File: config.mk
export PLATFORM = ihp-sg13g2
export DESIGN_NAME = traffic_request_arbiter_flat
export DESIGN_NICKNAME = d
export VERILOG_FILES = /design/src/rtl/traffic_request_arbiter_if.sv /design/src/rtl/traffic_request_arbiter.sv /design/src/flat_wrapper.sv
export SDC_FILE = /design/constraint.sdc
export NUM_CORES = 1
export LEC_CHECK = 0
export BUFFER_PORTS_ARGS = -buffer_cell sg13g2_buf_2
export CAP_MARGIN = 15
export CORE_MARGIN = 24
export CORE_UTILIZATION = 50
export DETAILED_ROUTE_END_ITERATION = 16
export GPL_TIMING_DRIVEN = 0
export PLACE_DENSITY = 0.83
export SLEW_MARGIN = 20
export SYNTH_ARGS = -nofsm -noshare
export SYNTH_HDL_FRONTEND = slang
export SYNTH_SLANG_ARGS = --single-unit
File: constraint.sdc
create_clock -name clk_27 -period 1.2 [get_ports clk_27]
set_clock_uncertainty 0.1 [all_clocks]
set_input_delay 0.12 -clock clk_27 [delete_from_list [all_inputs] [get_ports clk_27]]
set_output_delay 0.12 -clock clk_27 [all_outputs]
set_load 0.03 [all_outputs]
File: src/rtl/traffic_request_arbiter_if.sv
// Purpose: bundles the push-button request lines, the controller handshake
//          and the arbiter status outputs into one port for
//          traffic_request_arbiter.
// Signals:
//   not_ns_walk_request         button, active-low, asynchronous
//   not_ew_walk_request         button, active-low, asynchronous
//   not_southbound_left_request button, active-low, asynchronous
//   slot_ready                  controller at a phase boundary
//   grant_ack                   controller accepts the offered grant (pulse)
//   service_done                controller finished the granted service (pulse)
//   grant[2:0]                  one-hot {left, ew_walk, ns_walk}
//   grant_valid                 grant offered / being serviced
//   pending[2:0]                latched requests {left, ew_walk, ns_walk}
//   walk_request_waiting        |pending
//   timeout_err                 1-cycle pulse when an offer times out
// The master modport is the board/controller side; the slave modport is the arbiter.
interface traffic_request_arbiter_if;
  logic       not_ns_walk_request;
  logic       not_ew_walk_request;
  logic       not_southbound_left_request;
  logic       slot_ready;
  logic       grant_ack;
  logic       service_done;
  logic [2:0] grant;
  logic       grant_valid;
  logic [2:0] pending;
  logic       walk_request_waiting;
  logic       timeout_err;

  modport master (
    output not_ns_walk_request, not_ew_walk_request, not_southbound_left_request,
    output slot_ready, grant_ack, service_done,
    input  grant, grant_valid, pending, walk_request_waiting, timeout_err
  );

  modport slave (
    input  not_ns_walk_request, not_ew_walk_request, not_southbound_left_request,
    input  slot_ready, grant_ack, service_done,
    output grant, grant_valid, pending, walk_request_waiting, timeout_err
  );
endinterface

File: src/rtl/traffic_request_arbiter.sv
// Purpose: synchronizes three push-button requests, latches them as pending
//          and hands them one at a time to the traffic controller in
//          round-robin order (ns_walk -> ew_walk -> left -> ns_walk ...).
// Ports:
//   clk_27  system clock, rising edge
//   reset   asynchronous, active-high
//   bus     traffic_request_arbiter_if.slave (buttons, handshake, status)
// Parameters:
//   SYNC_STAGES  flops per button synchronizer (>=2)
//   ACK_TIMEOUT  cycles an offer may wait for grant_ack before withdrawal
//   TO_W         timeout counter width; must hold ACK_TIMEOUT
module traffic_request_arbiter #(
  parameter int SYNC_STAGES = 2,
  parameter int ACK_TIMEOUT = 255,
  parameter int TO_W        = 8
) (
  input  logic                      clk_27,
  input  logic                      reset,
  traffic_request_arbiter_if.slave  bus
);

  typedef enum logic [1:0] {
    ST_IDLE  = 2'd0,
    ST_OFFER = 2'd1,
    ST_BUSY  = 2'd2
  } state_t;

  // Button bit order matches grant/pending: {left, ew_walk, ns_walk}.
  logic [2:0] btn_n;
  assign btn_n = {bus.not_southbound_left_request,
                  bus.not_ew_walk_request,
                  bus.not_ns_walk_request};

  logic [2:0] sync_q [SYNC_STAGES];
  logic [2:0] prev_q;
  logic [2:0] fall;

  // NOTE: synchronizer flops reset to 1 (button released) so leaving reset
  // never looks like a press; they are real flops, not a memory, so they can
  // take a reset value.
  always_ff @(posedge clk_27 or posedge reset) begin
    if (reset) begin
      for (int s = 0; s < SYNC_STAGES; s++) sync_q[s] <= 3'b111;
      prev_q <= 3'b111;
    end else begin
      // NOTE: non-blocking assignments make every stage sample the previous
      // stage's old value, which is what turns this into a shift chain.
      sync_q[0] <= btn_n;
      for (int s = 1; s < SYNC_STAGES; s++) sync_q[s] <= sync_q[s-1];
      prev_q <= sync_q[SYNC_STAGES-1];
    end
  end

  // Press = synchronized line going 1 -> 0; a held button yields one pulse.
  assign fall = prev_q & ~sync_q[SYNC_STAGES-1];

  state_t         state_q, state_d;
  logic [2:0]     pending_q, pending_d;
  logic [2:0]     grant_q, grant_d;
  logic           grant_valid_q, grant_valid_d;
  logic           timeout_err_q, timeout_err_d;
  logic [1:0]     rr_ptr_q, rr_ptr_d;
  logic [TO_W-1:0] cnt_q, cnt_d;
  logic [2:0]     clear_mask;
  logic [1:0]     rr_after_winner;

  // First set request found scanning upward from ptr, wrapping mod 3.
  function automatic logic [2:0] rr_pick(input logic [2:0] req, input logic [1:0] ptr);
    logic [2:0] pick;
    logic [1:0] idx;
    pick = '0;
    for (int k = 0; k < 3; k++) begin
      idx = 2'((int'(ptr) + k) % 3);
      if (pick == '0 && req[idx]) pick[idx] = 1'b1;
    end
    return pick;
  endfunction

  // Pointer moves just past the winner so it goes to the back of the line.
  always_comb begin
    rr_after_winner = 2'd0;
    if (grant_q[0])      rr_after_winner = 2'd1;
    else if (grant_q[1]) rr_after_winner = 2'd2;
  end

  // NOTE: every signal assigned here gets a default first so no path leaves
  // it unassigned and no latch is inferred.
  always_comb begin
    state_d       = state_q;
    grant_d       = grant_q;
    grant_valid_d = grant_valid_q;
    timeout_err_d = 1'b0;
    rr_ptr_d      = rr_ptr_q;
    cnt_d         = cnt_q;
    clear_mask    = '0;

    case (state_q)
      ST_IDLE: begin
        if (bus.slot_ready && (|pending_q)) begin
          grant_d       = rr_pick(pending_q, rr_ptr_q);
          grant_valid_d = 1'b1;
          cnt_d         = '0;
          state_d       = ST_OFFER;
        end
      end
      ST_OFFER: begin
        if (bus.grant_ack) begin
          // An ack arriving on the timeout cycle still wins.
          clear_mask = grant_q;
          cnt_d      = '0;
          state_d    = ST_BUSY;
        end else if (cnt_q == TO_W'(ACK_TIMEOUT - 1)) begin
          grant_d       = '0;
          grant_valid_d = 1'b0;
          rr_ptr_d      = rr_after_winner;
          timeout_err_d = 1'b1;
          state_d       = ST_IDLE;
        end else begin
          cnt_d = cnt_q + 1'b1;
        end
      end
      ST_BUSY: begin
        if (bus.service_done) begin
          grant_d       = '0;
          grant_valid_d = 1'b0;
          rr_ptr_d      = rr_after_winner;
          state_d       = ST_IDLE;
        end
      end
      default: state_d = ST_IDLE;
    endcase

    // Set after clear: a fresh press on the winner in the ack cycle survives.
    pending_d = (pending_q & ~clear_mask) | fall;
  end

  always_ff @(posedge clk_27 or posedge reset) begin
    if (reset) begin
      state_q       <= ST_IDLE;
      pending_q     <= '0;
      grant_q       <= '0;
      grant_valid_q <= 1'b0;
      timeout_err_q <= 1'b0;
      rr_ptr_q      <= 2'd0;
      cnt_q         <= '0;
    end else begin
      state_q       <= state_d;
      pending_q     <= pending_d;
      grant_q       <= grant_d;
      grant_valid_q <= grant_valid_d;
      timeout_err_q <= timeout_err_d;
      rr_ptr_q      <= rr_ptr_d;
      cnt_q         <= cnt_d;
    end
  end

  assign bus.grant                = grant_q;
  assign bus.grant_valid          = grant_valid_q;
  assign bus.pending              = pending_q;
  assign bus.walk_request_waiting = |pending_q;
  assign bus.timeout_err          = timeout_err_q;

endmodule

File: src/flat_wrapper.sv
// flat-port wrapper written by rule: the top's interface ports become plain ports
module traffic_request_arbiter_flat 
#(
  parameter int SYNC_STAGES = 2,
  parameter int ACK_TIMEOUT = 255,
  parameter int TO_W        = 8
)
  (clk_27, reset, bus_not_ns_walk_request, bus_not_ew_walk_request, bus_not_southbound_left_request, bus_slot_ready, bus_grant_ack, bus_service_done, bus_grant, bus_grant_valid, bus_pending, bus_walk_request_waiting, bus_timeout_err);
  traffic_request_arbiter_if bus_i ();
  input  logic clk_27;
  input  logic reset;
  input wire logic [$bits(bus_i.not_ns_walk_request)-1:0] bus_not_ns_walk_request;
  input wire logic [$bits(bus_i.not_ew_walk_request)-1:0] bus_not_ew_walk_request;
  input wire logic [$bits(bus_i.not_southbound_left_request)-1:0] bus_not_southbound_left_request;
  input wire logic [$bits(bus_i.slot_ready)-1:0] bus_slot_ready;
  input wire logic [$bits(bus_i.grant_ack)-1:0] bus_grant_ack;
  input wire logic [$bits(bus_i.service_done)-1:0] bus_service_done;
  output wire logic [$bits(bus_i.grant)-1:0] bus_grant;
  output wire logic [$bits(bus_i.grant_valid)-1:0] bus_grant_valid;
  output wire logic [$bits(bus_i.pending)-1:0] bus_pending;
  output wire logic [$bits(bus_i.walk_request_waiting)-1:0] bus_walk_request_waiting;
  output wire logic [$bits(bus_i.timeout_err)-1:0] bus_timeout_err;
  assign bus_i.not_ns_walk_request = bus_not_ns_walk_request;
  assign bus_i.not_ew_walk_request = bus_not_ew_walk_request;
  assign bus_i.not_southbound_left_request = bus_not_southbound_left_request;
  assign bus_i.slot_ready = bus_slot_ready;
  assign bus_i.grant_ack = bus_grant_ack;
  assign bus_i.service_done = bus_service_done;
  assign bus_grant = bus_i.grant;
  assign bus_grant_valid = bus_i.grant_valid;
  assign bus_pending = bus_i.pending;
  assign bus_walk_request_waiting = bus_i.walk_request_waiting;
  assign bus_timeout_err = bus_i.timeout_err;
  traffic_request_arbiter #(.SYNC_STAGES(SYNC_STAGES), .ACK_TIMEOUT(ACK_TIMEOUT), .TO_W(TO_W)) u_core (.clk_27(clk_27), .reset(reset), .bus(bus_i));
endmodule
==> results of run 1 <==
==> power groups by stage <==
stage	clock, mW	combinational, mW	sequential [mW]
after CTS	0.375	0.644	1.71
after global placement	0	0.582	1.71
after floorplan	0	0.383	1.75
after global routing	0.414	0.742	1.74
final	0.363	0.682	1.72
after detailed placement	0	0.612	1.73
==> repair_timing <==
| item | CTS | global route |
|---|---|---|
| gates resized for setup | 3 | 4 |
| cloned | 0 | 0 |
| hold buffers | 5 | 0 |
| setup endpoints to repair | 6 | 9 |
| pin swaps | 2 | 3 |
| setup buffers | 3 | 8 |
| hold endpoints to repair | 5 | 0 |
==> logic make-up (layout without fill, tap and decap cells) <==
| kind of cell | count (synthesis) | count (layout) | synth area share |
|---|---|---|---|
| AOI/OAI and AO/OA | 32 | 32 | 0.138 |
| xor gates and xnor gates | 1 | 1 | 0.00603 |
| and+or+nand+nor | 46 | 46 | 0.185 |
| buffers and inverters | 22 | 71 | 0.0581 |
| DFF | 29 | 29 | 0.591 |
| muxes | 3 | 3 | 0.0226 |
==> worst max-delay path: stages, from the launching register on <==
cell      delay, ps
dfrbpq_2        220
and4_1          180
and4_1          180
buf_8            80
a22oi_1          80
buf_4           110
mux2_1          130
==> area by class of cell <==
class	count	area, um^2
Multi-Input combinational cell	82	853
Inverter	20	109
Sequential cell	29	1430
Timing Repair Buffer	37	354
Fill cell	215	1570
Clock buffer	9	81.6
Clock inverter	3	16.3
Buffer	2	30.8
==> Yosys cell counts <==
master     n  area (um^2)
a21o_1     4         50.8
buf_1      1         7.26
nor4_1     1         10.9
mux2_1     3         54.4
a21oi_2    1         14.5
nand3b_1   1         12.7
xnor2_1    1         14.5
or3_1      2         25.4
and4_1     4         58.1
nor2b_1    5         45.4
a22oi_1    6         65.1
inv_1     20          109
nor3_1     3         27.2
a221oi_1   2         29.0
or2_1      2         18.1
nand3_1    3         27.2
nand2b_1   3         27.2
and3_1     2         25.4
buf_8      1         23.6
a21oi_1    6         54.4
o21ai_1   13          118
nand2_1    6         43.5
nand4_1    5         54.4
nor2_1     8         58.1
dfrbpq_1  29         1420
nor2_2     1         10.9
==> per-layer routing <==
| metal | part of all wire | vias up |
|---|---|---|
| Metal1 | - | 579 |
| Metal2 | 0.55 | 516 |
| Metal3 | 0.43 | 33 |
| Metal4 | 0.027 | 0 |
| Metal5 | 0 | - |
==> registers in the layout, indices dropped and copies added (netlist names) <==
register                cells
u_core.rr_ptr_q             2
u_core.state_q              2
u_core.cnt_q                8
u_core.bus.grant            3
u_core.bus.timeout_err      1
u_core.prev_q               3
u_core.bus.pending          3
u_core.bus.grant_valid      1
u_core.sync_q               6
==> worst max-delay path by stage <==
stage / start / to / cells past startpoint
after floorplan: u_core.cnt_q[4] / u_core.rr_ptr_q[0] / 5
after global placement: u_core.cnt_q[4] / u_core.rr_ptr_q[0] / 5
after detailed placement: u_core.cnt_q[4] / u_core.rr_ptr_q[1] / 5
after CTS: u_core.cnt_q[4] / u_core.rr_ptr_q[1] / 6
after global routing: u_core.cnt_q[4] / u_core.rr_ptr_q[1] / 6
final: u_core.cnt_q[4] / u_core.rr_ptr_q[1] / 6
==> metrics by stage <==
step / hold WS (ps) / utilization
2_1_floorplan: 70.8 / -
3_3_place_gp: 84.6 / 0.574
3_5_place_dp: 88.7 / 0.583
4_1_cts: 84.8 / 0.632
5_1_grt: 100 / 0.647
6_report: 103 / 0.647
==> cell usage in the layout, fill, tap and decap left out, types with 3 or more instances in the layout <==
cell and n:
a21o_1 4, a21oi_1 6, a22oi_1 6, and4_1 4, buf_1 14, buf_2 27, dfrbpq_1 24, dfrbpq_2 5
dlygate4sd3_1 5, inv_1 23, mux2_1 3, nand2_1 6, nand2b_1 3, nand3_1 3, nand4_1 5, nor2_1 8
nor2b_1 5, o21ai_1 13
==> out/summary.md, run 1 <==
## Drt
* 4.19 mm — Routed Wire Length
* 113 um — total Metal4 wirelength after detailed routing
* 2.29 mm — WL Metal2
* 6.20 — via density per instance
* 4 — First-pass DRT Iterations
* 1128 — vias
* 23.0 um — Avg WL per Cell
* 0 — final routed DRC violation total
* 0 — Detail Route Antenna Nets
* 74 — count of routing violations after the opening detailed-route iteration
* 1.79 mm — Metal3 layer wire length in the routed design

## Clock tree
* 9 — TritonCTS Buffers
* 2 — maximum root-to-sink buffer count
* buf_2 — clock root buffer
* 3 — deepest level of the CTS H-tree
* 29 — count of clock tree sinks
* done — clock tree from TritonCTS
* 220 ps — worst-skew pair later-pin latency
* 50 ps — clock slew at the register clock pins of the worst setup and hold paths

## Floorplanning
* 17 — number of core rows
* 13800 um^2 — Die ar.
* 0 — well-tap cell count
* 4440 um^2 — Core ar.
* 117 um — DIE HEIGHT
* 17 — I/O Pins
* 117 um — Die X
* 0.542 — Initial Utilization

## Cells and area
* 189 — Net count, final
* 0 — Inserted Diodes
* 182 — final cell count without fillers
* 19.5% — area growth from synthesis to layout
* 2870 um^2 — final instance area
* 0.203 — share of cells above drive strength 1

## Critical path
* reg -> reg — critical path start-end classification
* 6 — R2R cell count
* flip-flop — crit path launch type
* -3 ps — flop2flop setup slack
* u_core.rr_ptr_q[1] — Reg-to-Reg End
* 5 — Crit Path Max Fanout
* flip-flop — critical path capture point type
* 1200 ps — required arrival time at the worst endpoint
* 1200 ps — data arrival time of the worst path
* u_core.cnt_q[4] — startpoint of the worst-slack reg-to-reg timing path

## Yosys
* 141 — Mapped Nets
* 18.1 um^2 — mean area per synthesized cell
* 2410 um^2 — area of the mapped netlist
* 0.591 — portion of the post-synthesis area used by sequential elements
* 1 — YS warnings
* 133 — count of mapped cells out of synthesis
* 26 — number of distinct standard cells referenced by the synthesized netlist
* 29 — number of register bits inferred by synthesis

## Outcome
* negative setup slack — failing checks
* complete, but fails checks — outcome

## Power
* 0.266 — proportion of total power due to net switching
* 4390 uV — largest voltage drop on the vdd net
* 2.03 mW — internal power
* 0.247 — Gate power share
* 0.131 — fraction of power consumed by the clock network
* 962 nW/um^2 — power density cells
* 736 uW — power dissipated by switching net loads
* 0.622 — Seq pwr share
* 2.77 mW — post-layout total power
* 115 nW — static leakage

## Placement
* 2590 um^2 — Placed Instance Area
* -70.7 ps — post-place setup slack
* 2.99 mm — placed wire-length estimate after detailed placement
* 0.495 — final weighted congestion of routability-driven global placement
* 154 — instance count after placement with tap cells included
* 16 — IO buf count

## GRT
* 0.0624 — GR Layer Usage Metal3
* 0.111 — global routing usage on Metal2
* 0.0419 — overall routing resource usage
* Metal2 — global-route layer with the greatest usage
* 0 — residual overflow from global routing
* 6.41 mm — wire length of the first global-routing pass
* 1063 — vias in the first global route
* 0 — global routing usage on Metal4
* 9 — largest net degree at the start of global routing
* 0 — antenna violations before repair

## Timing
* 2 — number of failing setup endpoints in the final timing report
* 0 — Final Max Slew Viols
* -3.46 ps — setup slack after layout
* 0.906 — Max-Slew Margin vs Limit
* -4.47 ps — Total Negative Setup Slacks
* true — RSZ-0062 raised after global routing
* 0 — number of max-fanout violations in the final report
* 0 — total count of hold-check failures in the final report
* 1200 ps — clock period minus final worst setup slack
* 831 MHz — top achievable clock speed
* 236 ps — transition time of the tightest slew-check pin
* 1.00 — fraction of the cycle the final worst path needs

## Min path
* u_core.sync_q[5] — startpoint of the tightest hold check path
* 0 — worst hold stages
* u_core.sync_q[2] — WHS Endpoint
* reg -> reg — Hold/Removal Path Class

## Run
* 0 — max-cap viol count

Note: power is estimated with default switching activity, not from simulation.
==> inputs of run 2 (changes only) <==
--- a/config.mk
+++ b/config.mk
@@ -10,9 +10,8 @@
 export CORE_MARGIN = 24
 export CORE_UTILIZATION = 50
 export DETAILED_ROUTE_END_ITERATION = 16
-export GPL_TIMING_DRIVEN = 0
 export PLACE_DENSITY = 0.83
-export SLEW_MARGIN = 20
+export REMOVE_ABC_BUFFERS = 1
 export SYNTH_ARGS = -nofsm -noshare
 export SYNTH_HDL_FRONTEND = slang
 export SYNTH_SLANG_ARGS = --single-unit
==> out/summary.md, run 2 (synthesized netlist as in run 1, its figures left out) <==
## Clock tree
* done — clock tree from TritonCTS
* 3 — deepest level of the CTS H-tree
* 50 ps — clock slew at the register clock pins of the worst setup and hold paths
* buf_2 — clock root buffer
* 9 — TritonCTS Buffers
* 29 — count of clock tree sinks
* 2 — maximum root-to-sink buffer count
* 230 ps — worst-skew pair later-pin latency

## Cells and area
* 183 — Net count, final
* 8 — number of flip-flops in the largest register
* 27 x dfrbpq_1, 25 x buf_2, 23 x inv_1 — leading cell types in the layout, fill and taps excluded
* 0 — Inserted Diodes
* u_core.cnt_q: 8 flops, u_core.sync_q: 6 flops — biggest registers after layout
* u_core.cnt_q — largest reg by FF count
* 0.632 — utilization after layout
* 16.6% — area growth from synthesis to layout
* 0.182 — share of cells above drive strength 1
* dfrbpq_1 — leading cell type in the layout, fill and taps excluded

## GRT
* 0 — residual overflow from global routing
* 0.0425 — overall routing resource usage
* 0 — antenna violations before repair
* 6.49 mm — wire length of the first global-routing pass
* 9 — largest net degree at the start of global routing
* 1075 — vias in the first global route

## Drt
* 6.11 — via density per instance
* 1075 — vias
* 22.6 um — Avg WL per Cell
* 2.11 mm — WL Metal2
* 1.69 mm — Metal3 layer wire length in the routed design
* 173 um — total Metal4 wirelength after detailed routing
* 0 — Detail Route Antenna Nets
* 0 — final routed DRC violation total
* 96 — count of routing violations after the opening detailed-route iteration
* 4 — First-pass DRT Iterations
* 3.98 mm — Routed Wire Length

## Timing
* 0 — Final Max Slew Viols
* 1130 ps — clock period minus final worst setup slack
* 0.904 — Max-Slew Margin vs Limit
* 0.946 — fraction of the cycle the final worst path needs
* 0 — number of max-fanout violations in the final report
* 0 — total count of hold-check failures in the final report
* 0 ps — Total Negative Setup Slacks
* 881 MHz — top achievable clock speed
* false — RSZ-0062 raised after global routing
* 241 ps — transition time of the tightest slew-check pin
* 0 — number of failing setup endpoints in the final timing report

## Power
* 118 nW — static leakage
* 4220 uV — largest voltage drop on the vdd net
* 2.01 mW — internal power
* 979 nW/um^2 — power density cells
* 0.247 — Gate power share
* 0.618 — Seq pwr share
* 0.268 — proportion of total power due to net switching
* 735 uW — power dissipated by switching net loads
* 0.134 — fraction of power consumed by the clock network

## Floorplanning
* 0.542 — Initial Utilization
* 13800 um^2 — Die ar.
* 17 — number of core rows
* 4440 um^2 — Core ar.
* 0 — well-tap cell count
* 117 um — Die X
* 117 um — DIE HEIGHT
* 17 — I/O Pins

## Critical path
* 0 — critical path buffer and inverter count
* dfrbpq_2 — slowest cell on the critical path
* 210 ps — Critical Path Max Stage Delay
* simple AND/OR/NAND/NOR gates — Largest delay share family, worst path
* flip-flop — critical path capture point type
* 1220 ps — required arrival time at the worst endpoint
* reg -> reg — critical path start-end classification
* flip-flop — crit path launch type
* 5 — Crit Path Max Fanout
* and4_1, and4_2, a22oi_1, mux2_1 — cell-by-cell listing of the critical path
* 1150 ps — data arrival time of the worst path

## Min path
* in -> reg — Hold/Removal Path Class

## Outcome
* finished, final reports clean — outcome

## Placement
* 0.495 — final weighted congestion of routability-driven global placement
* 16 — IO buf count
* 3.01 mm — placed wire-length estimate after detailed placement

## Run
* 0 — max-cap viol count

[run 2: power by group through the flow]
stage	registers (mW)	clock network [mW]	logic (mW)
3_3_place_gp	1.69	0	0.629
6_report	1.70	0.369	0.679
3_5_place_dp	1.71	0	0.652
2_1_floorplan	1.77	0	0.363
4_1_cts	1.69	0.371	0.666
5_1_grt	1.72	0.419	0.747
[run 2: metal layers]
layer   up-vias  share of wire  GRT usage
Metal3       40           0.43     0.0637
Metal1      570              -          -
Metal4        0          0.043          0
Metal2      465           0.53      0.112
Metal5        -              0          0
[run 2: area by class of cell]
type,count,area (um^2)
flip-flops and latches,29,1420
fillers,225,1640
inverters,20,109
clock buffers,9,81.6
repair buffers,33,314
multi-input cells,82,860
clock inverters,3,16.3
[run 2: worst register-to-register path, delay by kind of cell (launching register included)]
| family | cells | stage delay, ps |
|---|---|---|
| AO/OA/AOI/OAI | 1 | 170 |
| flip-flops | 1 | 210 |
| multiplexers | 1 | 170 |
| AND/OR/NAND/NOR | 2 | 380 |
[run 2: what timing repair did]
| item | 4_1_cts | 5_1_grt |
|---|---|---|
| resized for setup | 0 | 5 |
| endpoints found under the setup margin | 0 | 8 |
| hold endpoints to repair | 5 | 0 |
| hold buffers | 5 | 0 |
| setup buffers | 0 | 0 |
[run 2: per-stage QoR]
step / cell area (um^2) / hold WS, ps / setup WS (ps) / cells / power, mW
6_report: 2810 / 93.9 / 65.3 / 176 / 2.75
5_1_grt: 2810 / 92.0 / 8.98 / 176 / 2.88
4_1_cts: 2790 / 80.6 / 44.4 / 176 / 2.73
3_5_place_dp: 2610 / 84.2 / 62.2 / 159 / 2.36
3_3_place_gp: 2610 / 84.6 / 80.6 / 159 / 2.32
2_1_floorplan: 2380 / 70.8 / 50.7 / 131 / 2.13
[run 2: worst paths after layout]
path	startpoint	end	slack [ps]	cells after the start
max	u_core.cnt_q[2]	u_core.rr_ptr_q[1]	70	4
min	bus_grant_ack	u_core.bus.timeout_err	90	3
max reg2reg	u_core.cnt_q[2]	u_core.rr_ptr_q[1]	70	4
min reg2reg	u_core.sync_q[5]	u_core.sync_q[2]	100	0
max in group asynchronous	reset	u_core.prev_q[1]	580	3
min in group asynchronous	reset	u_core.sync_q[5]	130	2
==> inputs of run 3 (changes only) <==
--- a/config.mk
+++ b/config.mk
@@ -9,8 +9,9 @@
 export CAP_MARGIN = 15
 export CORE_MARGIN = 24
 export CORE_UTILIZATION = 50
+export CTS_BUF_LIST = sg13g2_buf_4
 export DETAILED_ROUTE_END_ITERATION = 16
-export PLACE_DENSITY = 0.83
+export PLACE_DENSITY = 0.8
 export REMOVE_ABC_BUFFERS = 1
 export SYNTH_ARGS = -nofsm -noshare
 export SYNTH_HDL_FRONTEND = slang
==> constraint.sdc (replaced) <==
create_clock -name clk_27 -period 1.5 [get_ports clk_27]
set_clock_uncertainty 0.1 [all_clocks]
set_input_delay 0.15 -clock clk_27 [delete_from_list [all_inputs] [get_ports clk_27]]
set_output_delay 0.15 -clock clk_27 [all_outputs]
set_load 0.03 [all_outputs]
==> out/summary.md, run 3 (synthesized netlist as in run 1, its figures left out) <==
## Outcome
* finished, final reports clean — outcome

## Timing
* 0.907 — Max-Slew Margin vs Limit
* 233 ps — transition time of the tightest slew-check pin
* false — RSZ-0062 raised after global routing
* 1280 ps — clock period minus final worst setup slack
* 0 ps — Total Negative Setup Slacks
* 0 — Final Max Slew Viols
* 0 — number of max-fanout violations in the final report
* 0 — number of failing setup endpoints in the final timing report
* 0 — total count of hold-check failures in the final report
* 784 MHz — top achievable clock speed
* 0.851 — fraction of the cycle the final worst path needs

## Drt
* 3.74 mm — Routed Wire Length
* 4 — First-pass DRT Iterations
* 1047 — vias
* 22.4 um — Avg WL per Cell
* 6.27 — via density per instance
* 0 — Detail Route Antenna Nets
* 0 — final routed DRC violation total
* 62 — count of routing violations after the opening detailed-route iteration

## Cells and area
* 29 x dfrbpq_1, 23 x inv_1, 16 x buf_2 — leading cell types in the layout, fill and taps excluded
* 8 — number of flip-flops in the largest register
* 0 — Inserted Diodes
* dfrbpq_1 — leading cell type in the layout, fill and taps excluded
* u_core.cnt_q — largest reg by FF count
* u_core.cnt_q: 8 flops, u_core.sync_q: 6 flops — biggest registers after layout
* 14.8% — area growth from synthesis to layout
* 174 — Net count, final
* 228 — fill count
* 0.162 — share of cells above drive strength 1

## Critical path
* reg -> reg — critical path start-end classification
* and4_1 — most prevalent standard cell on the critical path
* and4_1, and4_1, a22oi_1, mux2_1 — cell-by-cell listing of the critical path
* 1270 ps — data arrival time of the worst path
* u_core.cnt_q[4] — timing startpoint of the critical path
* flip-flop — critical path capture point type
* dfrbpq_1 — slowest cell on the critical path
* 250 ps — Critical Path Max Stage Delay
* u_core.cnt_q[4] — startpoint of the worst-slack reg-to-reg timing path
* 8 — Crit Path Max Fanout
* 0 — critical path buffer and inverter count
* flip-flop — crit path launch type
* 1490 ps — required arrival time at the worst endpoint
* simple AND/OR/NAND/NOR gates — Largest delay share family, worst path

## Clock tree
* 3 — deepest level of the CTS H-tree
* buf_4 — clock root buffer
* 0 — number of setup buffers added after CTS
* 9 — TritonCTS Buffers
* 4 — Post-CTS Hold Fix Bufs
* 0 — Gates resized, CTS repair
* 2 — maximum root-to-sink buffer count
* 40 ps — clock slew at the register clock pins of the worst setup and hold paths
* 210 ps — worst-skew pair later-pin latency
* done — clock tree from TritonCTS
* 29 — count of clock tree sinks

## Floorplanning
* 117 um — Die X
* 0.542 — Initial Utilization
* 117 um — DIE HEIGHT
* 0 — well-tap cell count
* 17 — number of core rows
* 17 — I/O Pins
* 4440 um^2 — Core ar.
* 13800 um^2 — Die ar.

## Power
* 0.175 — fraction of power consumed by the clock network
* 816 nW/um^2 — power density cells
* 1.69 mW — internal power
* 2.25 mW — post-layout total power
* 0.215 — Gate power share
* 561 uW — power dissipated by switching net loads
* 5330 uV — largest voltage drop on the vdd net
* 0.611 — Seq pwr share
* 120 nW — static leakage
* 0.249 — proportion of total power due to net switching

## GRT
* 6.23 mm — wire length of the first global-routing pass
* 0 — residual overflow from global routing
* 9 — largest net degree at the start of global routing
* 0 — antenna violations before repair
* 1005 — vias in the first global route
* 0.0417 — overall routing resource usage

## Placement
* 16 — IO buf count
* 0.500 — final weighted congestion of routability-driven global placement
* 2.92 mm — placed wire-length estimate after detailed placement

## Min path
* bus_slot_ready — startpoint of the tightest hold check path
* in -> reg — Hold/Removal Path Class

## Run
* 0 — max-cap viol count

-- run 3: power by group through the flow --
stage               Combinational (mW)  Clock, mW  Sequential (mW)
global route                     0.537      0.446             1.40
global placement                 0.467          0             1.37
floorplan                        0.290          0             1.41
finish                           0.483      0.394             1.38
detailed placement               0.475          0             1.39
CTS                              0.485      0.409             1.37
-- run 3: layer usage --
metal	vias up	routed length [um]	GRT usage
Metal1	555	-	-
Metal2	454	1940	0.107
Metal3	38	1620	0.0627
Metal4	0	183	0.00236
Metal5	-	0	0
-- run 3: layout make-up --
cell class                 instances  area [um^2]  share of cell area
sequential                        29         1420               0.514
multi-input combinational         82          846               0.306
timing repair buffer              24          240              0.0867
clock buffer                       9          131              0.0473
inverter                          20          109              0.0394
clock inverter                     3         16.3             0.00591
-- run 3: tightest hold or removal path: cells and delay by family --
family	cells	cell delay (ps)
compound gates	1	70
buf+inv	1	70
simple gates	1	60
-- run 3: per-stage QoR --
step           setup WS [ps]   util  hold slack, ps  cells  area (um^2)
2_1_floorplan            351      -            83.6    131         2380
3_5_place_dp             241  0.574            86.1    151         2550
6_report                 224  0.622            88.0    167         2760
3_3_place_gp             297  0.574            83.9    151         2550
5_1_grt                  131  0.622            78.9    167         2760
4_1_cts                  225  0.622            71.5    167         2760
-- run 3: path summary, 6_finish.rpt --
check / end / slack, ps / cells after the start
setup / recovery: u_core.rr_ptr_q[1] / 220 / 4
hold / removal: u_core.state_q[0] / 90 / 3
setup reg to reg: u_core.rr_ptr_q[1] / 220 / 4
hold reg to reg: u_core.sync_q[1] / 90 / 0
max in group asynchronous: u_core.state_q[1] / 830 / 3
min in group asynchronous: u_core.sync_q[3] / 180 / 2
